--- config.mk ---
export PLATFORM = ihp-sg13g2
export DESIGN_NAME = paddle_bank_controller
export DESIGN_NICKNAME = d
export VERILOG_FILES = /design/src/rtl/paddle_bank_controller.sv
export SDC_FILE = /design/constraint.sdc
export NUM_CORES = 1
export LEC_CHECK = 0
export BUFFER_PORTS_ARGS = -buffer_cell sg13g2_buf_1
export CORE_MARGIN = 25
export CORE_UTILIZATION = 56
export DETAILED_ROUTE_END_ITERATION = 8
export MAX_ROUTING_LAYER = Metal4
export PLACE_DENSITY = 0.8
export REMOVE_ABC_BUFFERS = 1
export SYNTH_ARGS = -nofsm -noshare
export SYNTH_HDL_FRONTEND = slang
export SYNTH_SLANG_ARGS = --single-unit
export TNS_END_PERCENT = 10
--- constraint.sdc ---
create_clock -name clk -period 2 [get_ports clk]
set_clock_uncertainty 0.15 [all_clocks]
set_input_delay 0.4 -clock clk [delete_from_list [all_inputs] [get_ports clk]]
set_output_delay 0.4 -clock clk [all_outputs]
set_load 0.03 [all_outputs]
--- src/rtl/paddle_bank_controller.sv ---
// Multi-team paddle controller: per-team button synchroniser, debounce and
// hold-to-accelerate FSM driving frame-rate clamped paddle positions.
module paddle_bank_controller #(
   parameter int NUM_TEAMS   = 2,
   parameter int POS_W       = 10,
   parameter int POS_MIN     = 0,
   parameter int POS_MAX     = 480,
   parameter int PADDLE_H    = 64,
   parameter int STEP_SLOW   = 1,
   parameter int STEP_FAST   = 4,
   parameter int HOLD_FRAMES = 30,
   parameter int DEB_TICKS   = 4
) (
   input  logic                       clk,
   input  logic                       rst,
   input  logic                       clk_en,
   input  logic                       frame_tick,
   input  logic [NUM_TEAMS-1:0]       btn_up,
   input  logic [NUM_TEAMS-1:0]       btn_dn,
   output logic [NUM_TEAMS*POS_W-1:0] pos,
   output logic [NUM_TEAMS-1:0]       moving,
   output logic [NUM_TEAMS-1:0]       at_limit
);

   localparam int DEB_W  = $clog2(DEB_TICKS + 1);
   localparam int HOLD_W = $clog2(HOLD_FRAMES + 1);

   localparam logic [DEB_W-1:0]      DEB_LAST   = DEB_W'(DEB_TICKS - 1);
   localparam logic [HOLD_W-1:0]     HOLD_LAST  = HOLD_W'(HOLD_FRAMES - 1);
   localparam logic [HOLD_W-1:0]     HOLD_FULL  = HOLD_W'(HOLD_FRAMES);
   localparam logic [HOLD_W-1:0]     HOLD_ONE   = HOLD_W'(1);
   localparam logic [HOLD_W-1:0]     HOLD_ZERO  = HOLD_W'(0);
   localparam logic [POS_W-1:0]      START_V    = POS_W'((POS_MIN + POS_MAX - PADDLE_H) / 2);
   localparam logic [POS_W-1:0]      LO_V       = POS_W'(POS_MIN);
   localparam logic [POS_W-1:0]      HI_V       = POS_W'(POS_MAX - PADDLE_H);
   localparam logic signed [POS_W:0] LO_S       = (POS_W + 1)'(POS_MIN);
   localparam logic signed [POS_W:0] HI_S       = (POS_W + 1)'(POS_MAX - PADDLE_H);
   localparam logic signed [POS_W:0] SLOW_S     = (POS_W + 1)'(STEP_SLOW);
   localparam logic signed [POS_W:0] FAST_S     = (POS_W + 1)'(STEP_FAST);

   localparam logic [1:0] ST_IDLE  = 2'd0;
   localparam logic [1:0] ST_SLOW  = 2'd1;
   localparam logic [1:0] ST_FAST  = 2'd2;

   localparam logic [1:0] DIR_NONE = 2'b00;
   localparam logic [1:0] DIR_UP   = 2'b01;
   localparam logic [1:0] DIR_DN   = 2'b10;

   for (genvar i = 0; i < NUM_TEAMS; i++) begin : g_team
      // bit 0 = up button, bit 1 = down button throughout this channel
      logic [1:0]        raw_s;
      logic [1:0]        sync1_r;
      logic [1:0]        sync2_r;
      logic [1:0]        deb_r;
      logic [DEB_W-1:0]  cnt_r [2];
      logic [1:0]        dir_s;
      logic [1:0]        state_r;
      logic [1:0]        state_nx_s;
      logic [HOLD_W-1:0] hold_r;
      logic [HOLD_W-1:0] hold_nx_s;
      logic [1:0]        last_dir_r;
      logic [1:0]        dir_nx_s;
      logic              move_s;
      logic              fast_s;
      logic signed [POS_W:0] mag_s;
      logic signed [POS_W:0] delta_s;
      logic signed [POS_W:0] sum_s;
      logic [POS_W-1:0]  pos_nx_s;
      logic [POS_W-1:0]  pos_r;
      logic              moving_r;
      logic              at_limit_r;

      assign raw_s = {btn_dn[i], btn_up[i]};

      // Two-flop synchroniser, runs on every clock regardless of clk_en
      always_ff @(posedge clk) begin
         if (rst) begin
            sync1_r <= 2'b00;
            sync2_r <= 2'b00;
         end else begin
            sync1_r <= raw_s;
            sync2_r <= sync1_r;
         end
      end

      // Debounce: a button flips only after DEB_TICKS consecutive differing enabled samples
      always_ff @(posedge clk) begin
         if (rst) begin
            deb_r    <= 2'b00;
            cnt_r[0] <= {DEB_W{1'b0}};
            cnt_r[1] <= {DEB_W{1'b0}};
         end else if (clk_en) begin
            for (int b = 0; b < 2; b++) begin
               if (sync2_r[b] != deb_r[b]) begin
                  if (cnt_r[b] == DEB_LAST) begin
                     deb_r[b] <= sync2_r[b];
                     cnt_r[b] <= {DEB_W{1'b0}};
                  end else begin
                     cnt_r[b] <= cnt_r[b] + DEB_W'(1);
                  end
               end else begin
                  cnt_r[b] <= {DEB_W{1'b0}};
               end
            end
         end
      end

      // Direction decode: both or neither pressed means no request
      always_comb begin
         if (deb_r == 2'b01) begin
            dir_s = DIR_UP;
         end else if (deb_r == 2'b10) begin
            dir_s = DIR_DN;
         end else begin
            dir_s = DIR_NONE;
         end
      end

      // Next-state, hold counter and clamped next position for one frame
      always_comb begin
         state_nx_s = state_r;
         hold_nx_s  = hold_r;
         dir_nx_s   = last_dir_r;
         move_s     = 1'b0;
         fast_s     = 1'b0;
         case (state_r)
            ST_IDLE: begin
               if (dir_s != DIR_NONE) begin
                  state_nx_s = ST_SLOW;
                  hold_nx_s  = HOLD_ONE;
                  dir_nx_s   = dir_s;
                  move_s     = 1'b1;
               end else begin
                  hold_nx_s  = HOLD_ZERO;
               end
            end
            ST_SLOW: begin
               if (dir_s == DIR_NONE) begin
                  state_nx_s = ST_IDLE;
                  hold_nx_s  = HOLD_ZERO;
               end else if (dir_s == last_dir_r) begin
                  move_s = 1'b1;
                  if (hold_r >= HOLD_LAST) begin
                     hold_nx_s  = HOLD_FULL;
                     state_nx_s = ST_FAST;
                  end else begin
                     hold_nx_s  = hold_r + HOLD_ONE;
                  end
               end else begin
                  hold_nx_s = HOLD_ONE;
                  dir_nx_s  = dir_s;
                  move_s    = 1'b1;
               end
            end
            ST_FAST: begin
               if (dir_s == DIR_NONE) begin
                  state_nx_s = ST_IDLE;
                  hold_nx_s  = HOLD_ZERO;
               end else if (dir_s == last_dir_r) begin
                  move_s = 1'b1;
                  fast_s = 1'b1;
               end else begin
                  // reversal drops back to slow speed, first step already in the new direction
                  state_nx_s = ST_SLOW;
                  hold_nx_s  = HOLD_ONE;
                  dir_nx_s   = dir_s;
                  move_s     = 1'b1;
               end
            end
            default: begin
               state_nx_s = ST_IDLE;
               hold_nx_s  = HOLD_ZERO;
               dir_nx_s   = DIR_NONE;
            end
         endcase

         if (fast_s) begin
            mag_s = FAST_S;
         end else begin
            mag_s = SLOW_S;
         end

         if (!move_s) begin
            delta_s = (POS_W + 1)'(0);
         end else if (dir_nx_s == DIR_UP) begin
            delta_s = -mag_s;
         end else begin
            delta_s = mag_s;
         end

         sum_s = $signed({1'b0, pos_r}) + delta_s;

         if (sum_s < LO_S) begin
            pos_nx_s = LO_V;
         end else if (sum_s > HI_S) begin
            pos_nx_s = HI_V;
         end else begin
            pos_nx_s = sum_s[POS_W-1:0];
         end
      end

      // Channel state and outputs advance only on an enabled frame tick
      always_ff @(posedge clk) begin
         if (rst) begin
            state_r    <= ST_IDLE;
            hold_r     <= HOLD_ZERO;
            last_dir_r <= DIR_NONE;
            pos_r      <= START_V;
            moving_r   <= 1'b0;
            at_limit_r <= 1'b0;
         end else if (clk_en && frame_tick) begin
            state_r    <= state_nx_s;
            hold_r     <= hold_nx_s;
            last_dir_r <= dir_nx_s;
            pos_r      <= pos_nx_s;
            moving_r   <= (state_nx_s != ST_IDLE);
            at_limit_r <= (pos_nx_s == LO_V) || (pos_nx_s == HI_V);
         end
      end

      assign pos[i*POS_W +: POS_W] = pos_r;
      assign moving[i]             = moving_r;
      assign at_limit[i]           = at_limit_r;
   end

endmodule
==> results.tsv, run 1 <==
stage	metric	value	unit
outcome	status	complete, but fails checks	
outcome	failing checks	fanout limit, setup timing	
worst_setup_path	Reg2Reg Setup Slack	-0.10	ns
worst_setup_path	Setup crit start	g_team[0].deb_r[0]$_SDFFE_PP0P_	
power_and_ir_drop	switching part of the total	15.2	%
worst_setup_path	Worst setup SP type	flop	
floorplanning	Die Span X	172	um
power_and_ir_drop	peak supply drop	0.00425	V
timing	Slew headroom	90.9	%
routing	vias	4764	
clock_network	CTS tree	done	
timing	Fin. Hold Viols	0	
routing	highest metal used	Metal4	
layout	commonest non-fill, non-tap cell in the layout	buf_1	
floorplanning	Well Taps	0	
place	PortBufs	29	
grt	largest net degree at the start of global routing	17	
flow_run	Max Cap Viol	0	
routing	DR pass1 iterations	5	
routing	Remaining DRCs	0	
place	GP Congestion	0.616	
routing	wire length on Metal2	8.70	mm
layout	proportion of layout cells with a drive suffix above 1	9.52	%
floorplanning	Ports	32	
layout	fin nets	787	
worst_setup_path	critical path arrival	2.15	ns
synthesis	Ys Warns	1	
layout	Synth-to-Final Area Change	18.9	%
timing	RSZ-0062 raised after global routing	true	
floorplanning	core region area	0.0142	mm2
power_and_ir_drop	PD cells	282	mW/mm2
routing	Metal4 WL	1.52	mm
grt	first-pass GRT wire length	27.1	mm
grt	GRT Overall Usage	10.7	%
synthesis	post-synth top area cell	dfrbpq_1	
synthesis	Seq/Total Area, Yosys	37.8	%
timing	Slew @ Worst Pin	0.228	ns
power_and_ir_drop	combinational power share	3.8	%
place	Placed Cells	738	
worst_setup_path	Setup CP Type	flop to flop	
power_and_ir_drop	Switch Pwr	0.423	mW
routing	drt via density	6.13	
timing	min Tclk post-route	2.10	ns
worst_hold_path	Hold EP	g_team[0].sync1_r[1]$_SDFF_PP0_	
clock_network	worst skew pair latency	0.33	ns
floorplanning	# rows	31	
routing	remaining antenna violation count	0	
routing	Routed WL	16.6	mm
synthesis	top post-synthesis cells by area	dfrbpq_1, a21oi_1, o21ai_1	
layout	post-route non-filler standard cell count	777	
power_and_ir_drop	sequential share of power	62.3	%
grt	gr ovfl total	0	
synthesis	FF+latch count, synth	64	
worst_setup_path	worst-path maximum fanout	6	
power_and_ir_drop	clock share of power	33.9	%
place	DP Worst Slack	-0.0999	ns
power_and_ir_drop	leak pwr	318	nW
clock_network	H-Tree Depth	4	
worst_setup_path	Reg2Reg Depth	13	
worst_hold_path	Hold Path Class	input port to flop	
floorplanning	Die Ht	172	um
worst_hold_path	hold_sp	btn_dn[0]	
worst_setup_path	Req. time, crit path	2.05	ns
grt	initial antenna violation count	0	
timing	pins over their fanout limit	1	
clock_network	clock slew at reported path FFs	0.03	ns
timing	final setup fails	13	
synthesis	ys flop type	dfrbpq_1	
clock_network	clk root buf	buf_4	
layout	Layout Utilization	69.5	%
timing	f_max	476	MHz
layout	most frequent cells in the layout	buf_1, tiehi, dfrbpq_1, nor2_1, o21ai_1	
routing	Starting DRT DRC Count	357	
timing	Max Slew Vio Count	0	
synthesis	syn_area_per_cell	13.9	um2
worst_setup_path	crit path capture type	flop	
timing	Final WS setup	-0.100	ns
floorplanning	starting density of the core	58.5	%
worst_hold_path	Cells on Worst Hold Path	2	
worst_setup_path	RR Endpoint	g_team[0].pos_r[1]$_SDFFE_PP0P_	
timing	fin crit share	105	%
synthesis	Post-Syn Area	0.00829	mm2
synthesis	post-synthesis cell count	596	
clock_network	Max Buffers Root-to-Sink	2	
synthesis	share of Yosys cell area claimed by the top area cell type	37.8	%
routing	per-cell routed wire length	21.4	um
clock_network	hold buffer count at CTS	0	
layout	antenna cells	0	
grt	vias in the first global route	4553	
power_and_ir_drop	Internal	2.36	mW
place	hpwl dp	12.4	mm
floorplanning	total die area	0.0295	mm2
worst_setup_path	R2R Path Start	g_team[0].deb_r[0]$_SDFFE_PP0P_	
clock_network	CTS Sinks	64	
synthesis	Synth cell types	41	
clock_network	CTS buffer count	17	
routing	Metal3 Wirelength	6.38	mm
cell type report:
cell class              count  area [um2]
multi-input cells         444        4450
repair buffers            156        1220
fillers                   714        4320
tie cells                  66         479
clock buffers              17         392
flip-flops and latches     64        3150
inverters                  30         165
timing repair:
action / CTS / global route
setup buffers: 9 / 13
pin swaps: 11 / 33
setup endpoints to repair: 12 / 20
gates resized for setup: 12 / 27
worst max path at each step:
stage | to | depth (start not counted)
6_report | g_team[0].pos_r[1]$_SDFFE_PP0P_ | 13
3_3_place_gp | g_team[1].pos_r[6]$_SDFFE_PP1P_ | 13
2_1_floorplan | g_team[1].pos_r[1]$_SDFFE_PP0P_ | 10
3_5_place_dp | g_team[1].pos_r[1]$_SDFFE_PP0P_ | 11
5_1_grt | g_team[1].pos_r[0]$_SDFFE_PP0P_ | 13
4_1_cts | g_team[0].pos_r[2]$_SDFFE_PP0P_ | 13
power groups by stage:
stage | Clock (mW) | Sequential [mW] | Combinational (mW)
after floorplan | 0 | 1.75 | 0.0526
after global placement | 0 | 1.75 | 0.0958
after detailed placement | 0 | 1.75 | 0.0982
after CTS | 0.968 | 1.73 | 0.0989
after global routing | 1.02 | 1.73 | 0.119
final | 0.944 | 1.73 | 0.105
stage by stage:
stage	hold WS (ns)	setup TNS, ns	total power [mW]	cell area, um2
after floorplan	0.0932	-1.08	1.81	8130
after global placement	0.0986	0	1.85	9120
after detailed placement	0.103	-0.424	1.85	9120
after CTS	0.0488	-0.00860	2.80	9630
after global routing	0.0253	-3.54	2.87	9860
final	0.0652	-0.694	2.78	9860
cell usage after synthesis (2+ instances only):
master	instances
nor3_1	28
nand2_2	4
a21oi_1	49
and2_1	25
nor2b_2	2
nand3b_1	4
nor2_1	50
o21ai_1	49
and4_1	5
and3_1	9
nand3_1	29
dfrbpq_1	64
mux2_2	2
or3_1	3
inv_1	29
xnor2_1	14
nor2b_1	23
nand4_1	15
a221oi_1	9
xor2_1	3
buf_2	3
buf_1	34
buf_8	5
a21o_1	9
or4_1	5
nor4_1	8
mux2_1	8
nand2b_1	10
a22oi_1	21
buf_4	13
nand2_1	48
or2_1	7
cell families after synthesis:
| logic type | share of synthesized area [%] |
|---|---|
| AOI/OAI and AO/OA | 16.6 |
| other | 0.175 |
| and+or+nand+nor | 30.6 |
| buffers and inverters | 9.54 |
| DFF | 37.8 |
| xor gates and xnor gates | 2.98 |
| muxes | 2.23 |
per-layer routing:
| layer | up-vias | GRT usage (%) |
|---|---|---|
| Metal4 | 0 | 0.588 |
| Metal3 | 281 | 10.6 |
| Metal5 | - | - |
| Metal1 | 2417 | - |
| Metal2 | 2066 | 21.1 |
critical path: stages (launching register included):
cell and delay [ns]:
dfrbpq_1 0.18, nor2b_2 0.16, buf_8 0.11, buf_8 0.07, and4_1 0.18, or3_1 0.11
nor2_1 0.08, mux2_2 0.17, o21ai_1 0.11, nand4_1 0.20, buf_2 0.14, a21oi_2 0.11
nand3_1 0.11, o21ai_1 0.09
state kept, by name, summed over array words and instances, names as in the netlist:
signal / cells
g_team.hold_r: 10
g_team.state_r: 4
g_team.deb_r: 4
g_team.cnt_r: 12
g_team.pos_r: 18
g_team.moving_r: 2
g_team.last_dir_r: 4
g_team.sync2_r: 4
g_team.at_limit_r: 2
g_team.sync1_r: 4
Power figures use the tool's default switching activity.
==> run 2, diff against run 1 <==
--- a/config.mk
+++ b/config.mk
@@ -6,6 +6,7 @@
 export NUM_CORES = 1
 export LEC_CHECK = 0
 export BUFFER_PORTS_ARGS = -buffer_cell sg13g2_buf_1
+export CORE_ASPECT_RATIO = 0.5
 export CORE_MARGIN = 25
 export CORE_UTILIZATION = 56
 export DETAILED_ROUTE_END_ITERATION = 8
==> constraint.sdc (replaced) <==
create_clock -name clk -period 2 [get_ports clk]
set_clock_uncertainty 0.15 [all_clocks]
set_input_delay 0.4 -clock clk [delete_from_list [all_inputs] [get_ports clk]]
set_output_delay 0.4 -clock clk [all_outputs]
set_load 0.05 [all_outputs]
==> run 2 against run 1 <==
Against the previous run: the run still ends with fanout limit, setup timing unresolved; flip-flop and latch count did not move; total power rose by 26%; non-clock buffer count down 24; largest cell class unchanged.
==> results.tsv, run 2 (same netlist as run 1, synthesis figures left out) <==
stage	metric	value	unit	change
worst_setup_path	Req. time, crit path	2.03	ns	-0.02 ns
place	Post-DP Area	0.00902	mm2	-1.1%
clock_network	CTS Sinks	64		unchanged
grt	gr ovfl total	0		unchanged
layout	most frequent cells in the layout	buf_1, tiehi, dfrbpq_1, o21ai_1		
clock_network	clock slew at reported path FFs	0.03	ns	about the same
timing	pins over their fanout limit	1		unchanged
clock_network	hold buffer count at CTS	0		unchanged
routing	Routed WL	15.9	mm	-3.9%
floorplanning	core region area	0.0143	mm2	+0.54%
clock_network	CTS buffer count	17		unchanged
grt	largest net degree at the start of global routing	17		unchanged
routing	per-cell routed wire length	21.2	um	-0.86%
flow_run	Max Cap Viol	0		unchanged
floorplanning	Ports	32		unchanged
timing	min Tclk post-route	2.06	ns	-0.0432 ns
routing	vias	4577		-3.9%
worst_setup_path	CP max-delay cell	a221oi_1		
worst_hold_path	Hold Path Class	input port to flop		
power_and_ir_drop	peak supply drop	0.00588	V	+39%
worst_setup_path	RR Endpoint	g_team[1].pos_r[6]$_SDFFE_PP1P_		
timing	Slew headroom	89.6	%	-1.4 points
layout	proportion of layout cells with a drive suffix above 1	8.90	%	-0.63 points
routing	Starting DRT DRC Count	381		+6.7%
timing	Fin. Hold Viols	0		unchanged
layout	antenna cells	0		unchanged
clock_network	H-Tree Depth	4		unchanged
timing	fin crit share	103	%	-2.2 points
floorplanning	Well Taps	0		unchanged
routing	DR pass1 iterations	5		unchanged
timing	final setup fails	5		-8
routing	remaining antenna violation count	0		unchanged
timing	Max Slew Vio Count	0		unchanged
place	GP Congestion	0.586		-4.9%
place	PortBufs	29		unchanged
worst_hold_path	Cells on Worst Hold Path	2		unchanged
routing	drt via density	6.08		-0.86%
place	Placed Cells	724		-1.9%
timing	RSZ-0062 raised after global routing	true		
layout	Synth-to-Final Area Change	20.5	%	
grt	first-pass GRT wire length	25.8	mm	-4.9%
worst_setup_path	Reg2Reg Depth	12		-1
layout	fin nets	763		-3.0%
power_and_ir_drop	leak pwr	321	nW	+0.86%
grt	GRT Overall Usage	10.0	%	-0.71 points
layout	Top reg by flops	g_team.pos_r		
worst_setup_path	Reg2Reg Setup Slack	-0.06	ns	+0.04 ns
worst_setup_path	Setup CP Type	flop to flop		
layout	Largest register FFs	18		unchanged
clock_network	Max Buffers Root-to-Sink	2		unchanged
timing	Slew @ Worst Pin	0.262	ns	+0.0339 ns
floorplanning	starting density of the core	58.2	%	-0.31 points
worst_setup_path	Crit path largest cell delay	0.23	ns	+0.03 ns
timing	Final WS setup	-0.0572	ns	+0.0432 ns
clock_network	worst skew pair latency	0.30	ns	-0.03 ns
worst_hold_path	Hold EP	g_team[1].sync1_r[0]$_SDFF_PP0_		
routing	Remaining DRCs	0		unchanged
floorplanning	Die Ht	136	um	-21%
grt	vias in the first global route	4330		-4.9%
timing	Setup TNS Final	-0.193	ns	+0.501 ns
layout	post-route cell area	0.00999	mm2	+1.4%
floorplanning	Die Span X	222	um	+29%
worst_hold_path	hold_sp	btn_up[1]		
worst_setup_path	crit-path cells	nor2b_2 -> a221oi_1 -> buf_1 -> and3_2 -> mux2_1 -> a221oi_1 -> or3_1 -> nor4_2 -> o21ai_1 -> buf_1 -> nor3_2 -> nand2b_1		
timing	f_max	486	MHz	+2.1%
clock_network	clk root buf	buf_8		
outcome	status	complete, but fails checks		
grt	initial antenna violation count	0		unchanged
clock_network	CTS tree	done		
layout	biggest regs	g_team.pos_r: 18 flops, g_team.cnt_r: 12 flops, g_team.hold_r: 10 flops		
worst_setup_path	worst-path maximum fanout	5		-1
floorplanning	# rows	22		-29%
layout	commonest non-fill, non-tap cell in the layout	buf_1		
worst_setup_path	R2R Path Start	g_team[1].state_r[1]$_SDFFE_PP0P_		
place	hpwl dp	11.8	mm	-4.6%
worst_setup_path	critical path arrival	2.08	ns	-0.07 ns
layout	post-route non-filler standard cell count	753		-3.1%
place	DP Worst Slack	-0.0969	ns	+0.00296 ns
worst_setup_path	crit path capture type	flop		
worst_setup_path	Worst setup SP type	flop		
outcome	failing checks	fanout limit, setup timing		
floorplanning	total die area	0.0302	mm2	+2.5%
power_and_ir_drop	PD cells	350	mW/mm2	+24%
run 2: where the power goes:
part           internal [mW]  switching [mW]
Clock                   1.19           0.462
Sequential              1.73         0.00531
Combinational         0.0297          0.0772
run 2: stage by stage:
stage          utilization [%]  total power, mW  hold WS, ns
2_1_floorplan                -             1.81       0.0932
3_3_place_gp              63.3             1.85       0.0974
3_5_place_dp              63.3             1.85       0.0994
4_1_cts                   68.9             3.52       0.0772
5_1_grt                   70.1             3.60       0.0796
6_report                  70.1             3.50       0.0995
run 2: how the worst max path moves through the flow:
stage                                            startpoint  slack [ns]  cells after the start                               to
after floorplan           g_team[1].state_r[1]$_SDFFE_PP0P_       -0.15                     10  g_team[1].pos_r[1]$_SDFFE_PP0P_
after global placement      g_team[1].deb_r[0]$_SDFFE_PP0P_      -0.008                     13  g_team[1].pos_r[6]$_SDFFE_PP1P_
after detailed placement  g_team[1].state_r[1]$_SDFFE_PP0P_        -0.1                     10  g_team[1].pos_r[1]$_SDFFE_PP0P_
after CTS                   g_team[0].deb_r[1]$_SDFFE_PP0P_        0.01                     11  g_team[0].pos_r[1]$_SDFFE_PP0P_
after global routing      g_team[1].state_r[1]$_SDFFE_PP0P_       -0.19                     12  g_team[1].pos_r[6]$_SDFFE_PP1P_
final                     g_team[1].state_r[1]$_SDFFE_PP0P_       -0.06                     12  g_team[1].pos_r[6]$_SDFFE_PP1P_
run 2: what timing repair did:
action,in CTS,in global routing
pin swaps,5,26
endpoints found under the setup margin,9,19
setup buffers,1,11
hold endpoints to repair,0,0
resized for setup,10,16
run 2: routing by layer:
metal   track usage [%]  vias up  wire length, um
Metal5                -        -                0
Metal4           0.0908        0              919
Metal3             10.6      193             6310
Metal2             19.2     2016             8710
Metal1                -     2368                -
run 2: critical path, delay by kind of cell (launching register included):
kind / cells / cell delay (ns)
AO/OA/AOI/OAI: 3 / 0.59
buffers and inverters: 2 / 0.26
multiplexers: 1 / 0.17
flip-flops: 1 / 0.20
AND/OR/NAND/NOR: 6 / 0.58
run 2: area by class of cell:
| cell class | count | area, um2 |
|---|---|---|
| Tie cell | 66 | 479 |
| Inverter | 30 | 165 |
| Clock buffer | 17 | 749 |
| Multi-Input combinational cell | 444 | 4430 |
| Timing Repair Buffer | 132 | 1020 |
| Fill cell | 694 | 4260 |
| Sequential cell | 64 | 3140 |
==> run 3, diff against run 2 <==
--- a/config.mk
+++ b/config.mk
@@ -6,9 +6,11 @@
 export NUM_CORES = 1
 export LEC_CHECK = 0
 export BUFFER_PORTS_ARGS = -buffer_cell sg13g2_buf_1
+export CELL_PAD_IN_SITES_DETAIL_PLACEMENT = 2
+export CELL_PAD_IN_SITES_GLOBAL_PLACEMENT = 2
 export CORE_ASPECT_RATIO = 0.5
 export CORE_MARGIN = 25
-export CORE_UTILIZATION = 56
+export CORE_UTILIZATION = 36
 export DETAILED_ROUTE_END_ITERATION = 8
 export MAX_ROUTING_LAYER = Metal4
 export PLACE_DENSITY = 0.8
==> run 3 against run 2 <==
Against the previous run: the flow still finishes with violations (fanout limit, setup timing); clock power hardly changed; die area increased by 38%; fmax decreased by 3.0%; sequential share of layout area down 1.1 points; final cell count grew 5.4%; total power grew 1.3%; global-route usage increased by 0.068 points; sequential power is essentially flat; non-clock buffer count rose by 41; critical path type unchanged; critical endpoint is now g_team[1].pos_r[3]$_SDFFE_PP0P_; largest cell class unchanged; highest routed layer unchanged.
==> results.tsv, run 3 (same netlist as run 1, synthesis figures left out) <==
stage	metric	value	unit	change
power_and_ir_drop	Tot Pwr	3.55	mW	+1.3%
routing	wire length on Metal2	13.5	mm	+55%
floorplanning	starting density of the core	36.6	%	-22 points
worst_setup_path	critical path arrival	2.14	ns	+0.06 ns
timing	f_max	472	MHz	-3.0%
routing	vias	4818		+5.3%
floorplanning	total die area	0.0416	mm2	+38%
grt	first-pass GRT wire length	35.3	mm	+37%
floorplanning	Die Span X	265	um	+19%
grt	GRT Overall Usage	10.1	%	+0.068 points
timing	fin crit share	106	%	+3.2 points
routing	Routed WL	22.9	mm	+43%
layout	biggest regs	g_team.pos_r: 18 flops, g_team.cnt_r: 12 flops, g_team.hold_r: 10 flops		
layout	most frequent cells in the layout	buf_1, tiehi, dfrbpq_1, o21ai_1, nor2_1		
worst_setup_path	R2R Path Start	g_team[1].state_r[1]$_SDFFE_PP0P_		
routing	drt via density	6.07		-0.17%
layout	fin nets	804		+5.4%
floorplanning	core region area	0.0227	mm2	+59%
clock_network	Max Buffers Root-to-Sink	2		unchanged
clock_network	H-Tree Depth	4		unchanged
worst_setup_path	Setup crit start	g_team[1].state_r[1]$_SDFFE_PP0P_		
timing	Fin. Hold Viols	0		unchanged
timing	Slew @ Worst Pin	0.270	ns	+0.00840 ns
layout	Top reg by flops	g_team.pos_r		
timing	hold_ws	0.101	ns	+0.00142 ns
floorplanning	# rows	28		+27%
outcome	status	complete, but fails checks		
clock_network	clk root buf	buf_8		
timing	RSZ-0062 raised after global routing	true		
timing	Max Slew Vio Count	0		unchanged
place	Placed Cells	741		+2.3%
worst_setup_path	Req. time, crit path	2.02	ns	about the same
layout	antenna cells	0		unchanged
layout	Largest register FFs	18		unchanged
place	PortBufs	29		unchanged
timing	Setup TNS Final	-1.35	ns	-1.16 ns
clock_network	clock slew at reported path FFs	0.03	ns	about the same
grt	largest net degree at the start of global routing	17		unchanged
power_and_ir_drop	switching part of the total	16.6	%	+1.1 points
floorplanning	Well Taps	0		unchanged
floorplanning	Ports	32		unchanged
layout	commonest non-fill, non-tap cell in the layout	buf_1		
place	hpwl dp	15.4	mm	+30%
routing	DR pass1 iterations	4		-1
power_and_ir_drop	Internal	2.96	mW	about the same
layout	Layout Utilization	45.8	%	-24 points
clock_network	worst skew pair latency	0.29	ns	about the same
timing	pins over their fanout limit	1		unchanged
worst_hold_path	Hold Path Class	input port to flop		
clock_network	CTS tree	done		
power_and_ir_drop	combinational power share	3.3	%	+0.2 points
timing	min Tclk post-route	2.12	ns	+0.0630 ns
routing	Starting DRT DRC Count	379		-0.52%
routing	Metal4 WL	507	um	-45%
clock_network	CTS buffer count	17		unchanged
routing	Metal3 Wirelength	8.88	mm	+41%
place	GP Congestion	0.572		-2.5%
routing	remaining antenna violation count	0		unchanged
worst_setup_path	Setup CP Type	flop to flop		
grt	vias in the first global route	4985		+15%
worst_setup_path	Worst setup SP type	flop		
worst_setup_path	worst-path maximum fanout	6		+1
routing	highest metal used	Metal4		
layout	post-route non-filler standard cell count	794		+5.4%
power_and_ir_drop	clock share of power	47.8	%	+0.5 points
grt	gr ovfl total	0		unchanged
timing	Final WS setup	-0.120	ns	-0.0630 ns
timing	Slew headroom	89.2	%	-0.33 points
layout	Synth-to-Final Area Change	25.3	%	
clock_network	hold buffer count at CTS	0		unchanged
worst_hold_path	hold_sp	btn_up[1]		
worst_setup_path	crit path capture type	flop		
power_and_ir_drop	peak supply drop	0.00832	V	+41%
outcome	failing checks	fanout limit, setup timing		
power_and_ir_drop	PD cells	341	mW/mm2	-2.6%
grt	initial antenna violation count	0		unchanged
timing	final setup fails	18		+13
routing	per-cell routed wire length	28.8	um	+36%
power_and_ir_drop	sequential share of power	49.0	%	-0.6 points
power_and_ir_drop	Switch Pwr	0.590	mW	+8.2%
routing	Remaining DRCs	0		unchanged
layout	proportion of layout cells with a drive suffix above 1	12.1	%	+3.2 points
power_and_ir_drop	leak pwr	802	nW	+150%
flow_run	Max Cap Viol	0		unchanged
floorplanning	Die Ht	157	um	+16%
clock_network	CTS Sinks	64		unchanged
run 3: cell count changes in the layout (fill, tap and decap cells not counted), sizes merged:
cell / delta
buf: +41
run 3: power by group through the flow:
stage | combinational [mW] | sequential [mW] | clock [mW]
CTS | 0.110 | 1.74 | 1.72
detailed placement | 0.107 | 1.75 | 0
global placement | 0.105 | 1.75 | 0
floorplan | 0.0541 | 1.76 | 0
global route | 0.130 | 1.74 | 1.79
finish | 0.115 | 1.74 | 1.69
run 3: repair_timing:
item                                    4_1_cts  5_1_grt
resized for setup                            24       29
endpoints found under the setup margin       16       20
pin swaps                                    18       33
setup buffers                                22       15
run 3: path summary, 6_finish.rpt:
path	end	slack, ns	cells past startpoint
setup / recovery	g_team[1].pos_r[3]$_SDFFE_PP0P_	-0.12	15
hold / removal	g_team[1].sync1_r[0]$_SDFF_PP0_	0.10	2
setup reg to reg	g_team[1].pos_r[3]$_SDFFE_PP0P_	-0.12	15
hold reg to reg	g_team[0].sync2_r[1]$_SDFF_PP0_	0.11	1
run 3: layer usage:
layer,vias to the layer above,global-route usage (%)
Metal1,2453,-
Metal2,2267,20.0
Metal3,98,10.2
Metal4,0,0
Metal5,-,-
run 3: cell type report:
cell class | instances | area [um2]
clock buffer | 17 | 749
fill | 1535 | 12300
inverter | 30 | 165
multi-input combinational | 444 | 4480
sequential | 64 | 3150
tie | 66 | 479
timing repair buffer | 173 | 1370
run 3: stage by stage:
| step | setup slack, ns | instance area [um2] |
|---|---|---|
| 2_1_floorplan | -0.147 | 8130 |
| 3_3_place_gp | -0.0628 | 9160 |
| 3_5_place_dp | -0.139 | 9160 |
| 4_1_cts | -0.0256 | 10200 |
| 5_1_grt | -0.277 | 10400 |
| 6_report | -0.120 | 10400 |
run 3: critical path: stages (launching register included):
cell and delay, ns:
dfrbpq_2 0.21, buf_2 0.09, a221oi_1 0.21, nand4_1 0.19
buf_2 0.12, nand4_1 0.04, buf_2 0.11, buf_8 0.08
a22oi_1 0.07, a221oi_1 0.15, buf_2 0.12, nor4_2 0.05
o21ai_1 0.12, buf_2 0.12, or3_1 0.09, a21oi_1 0.06
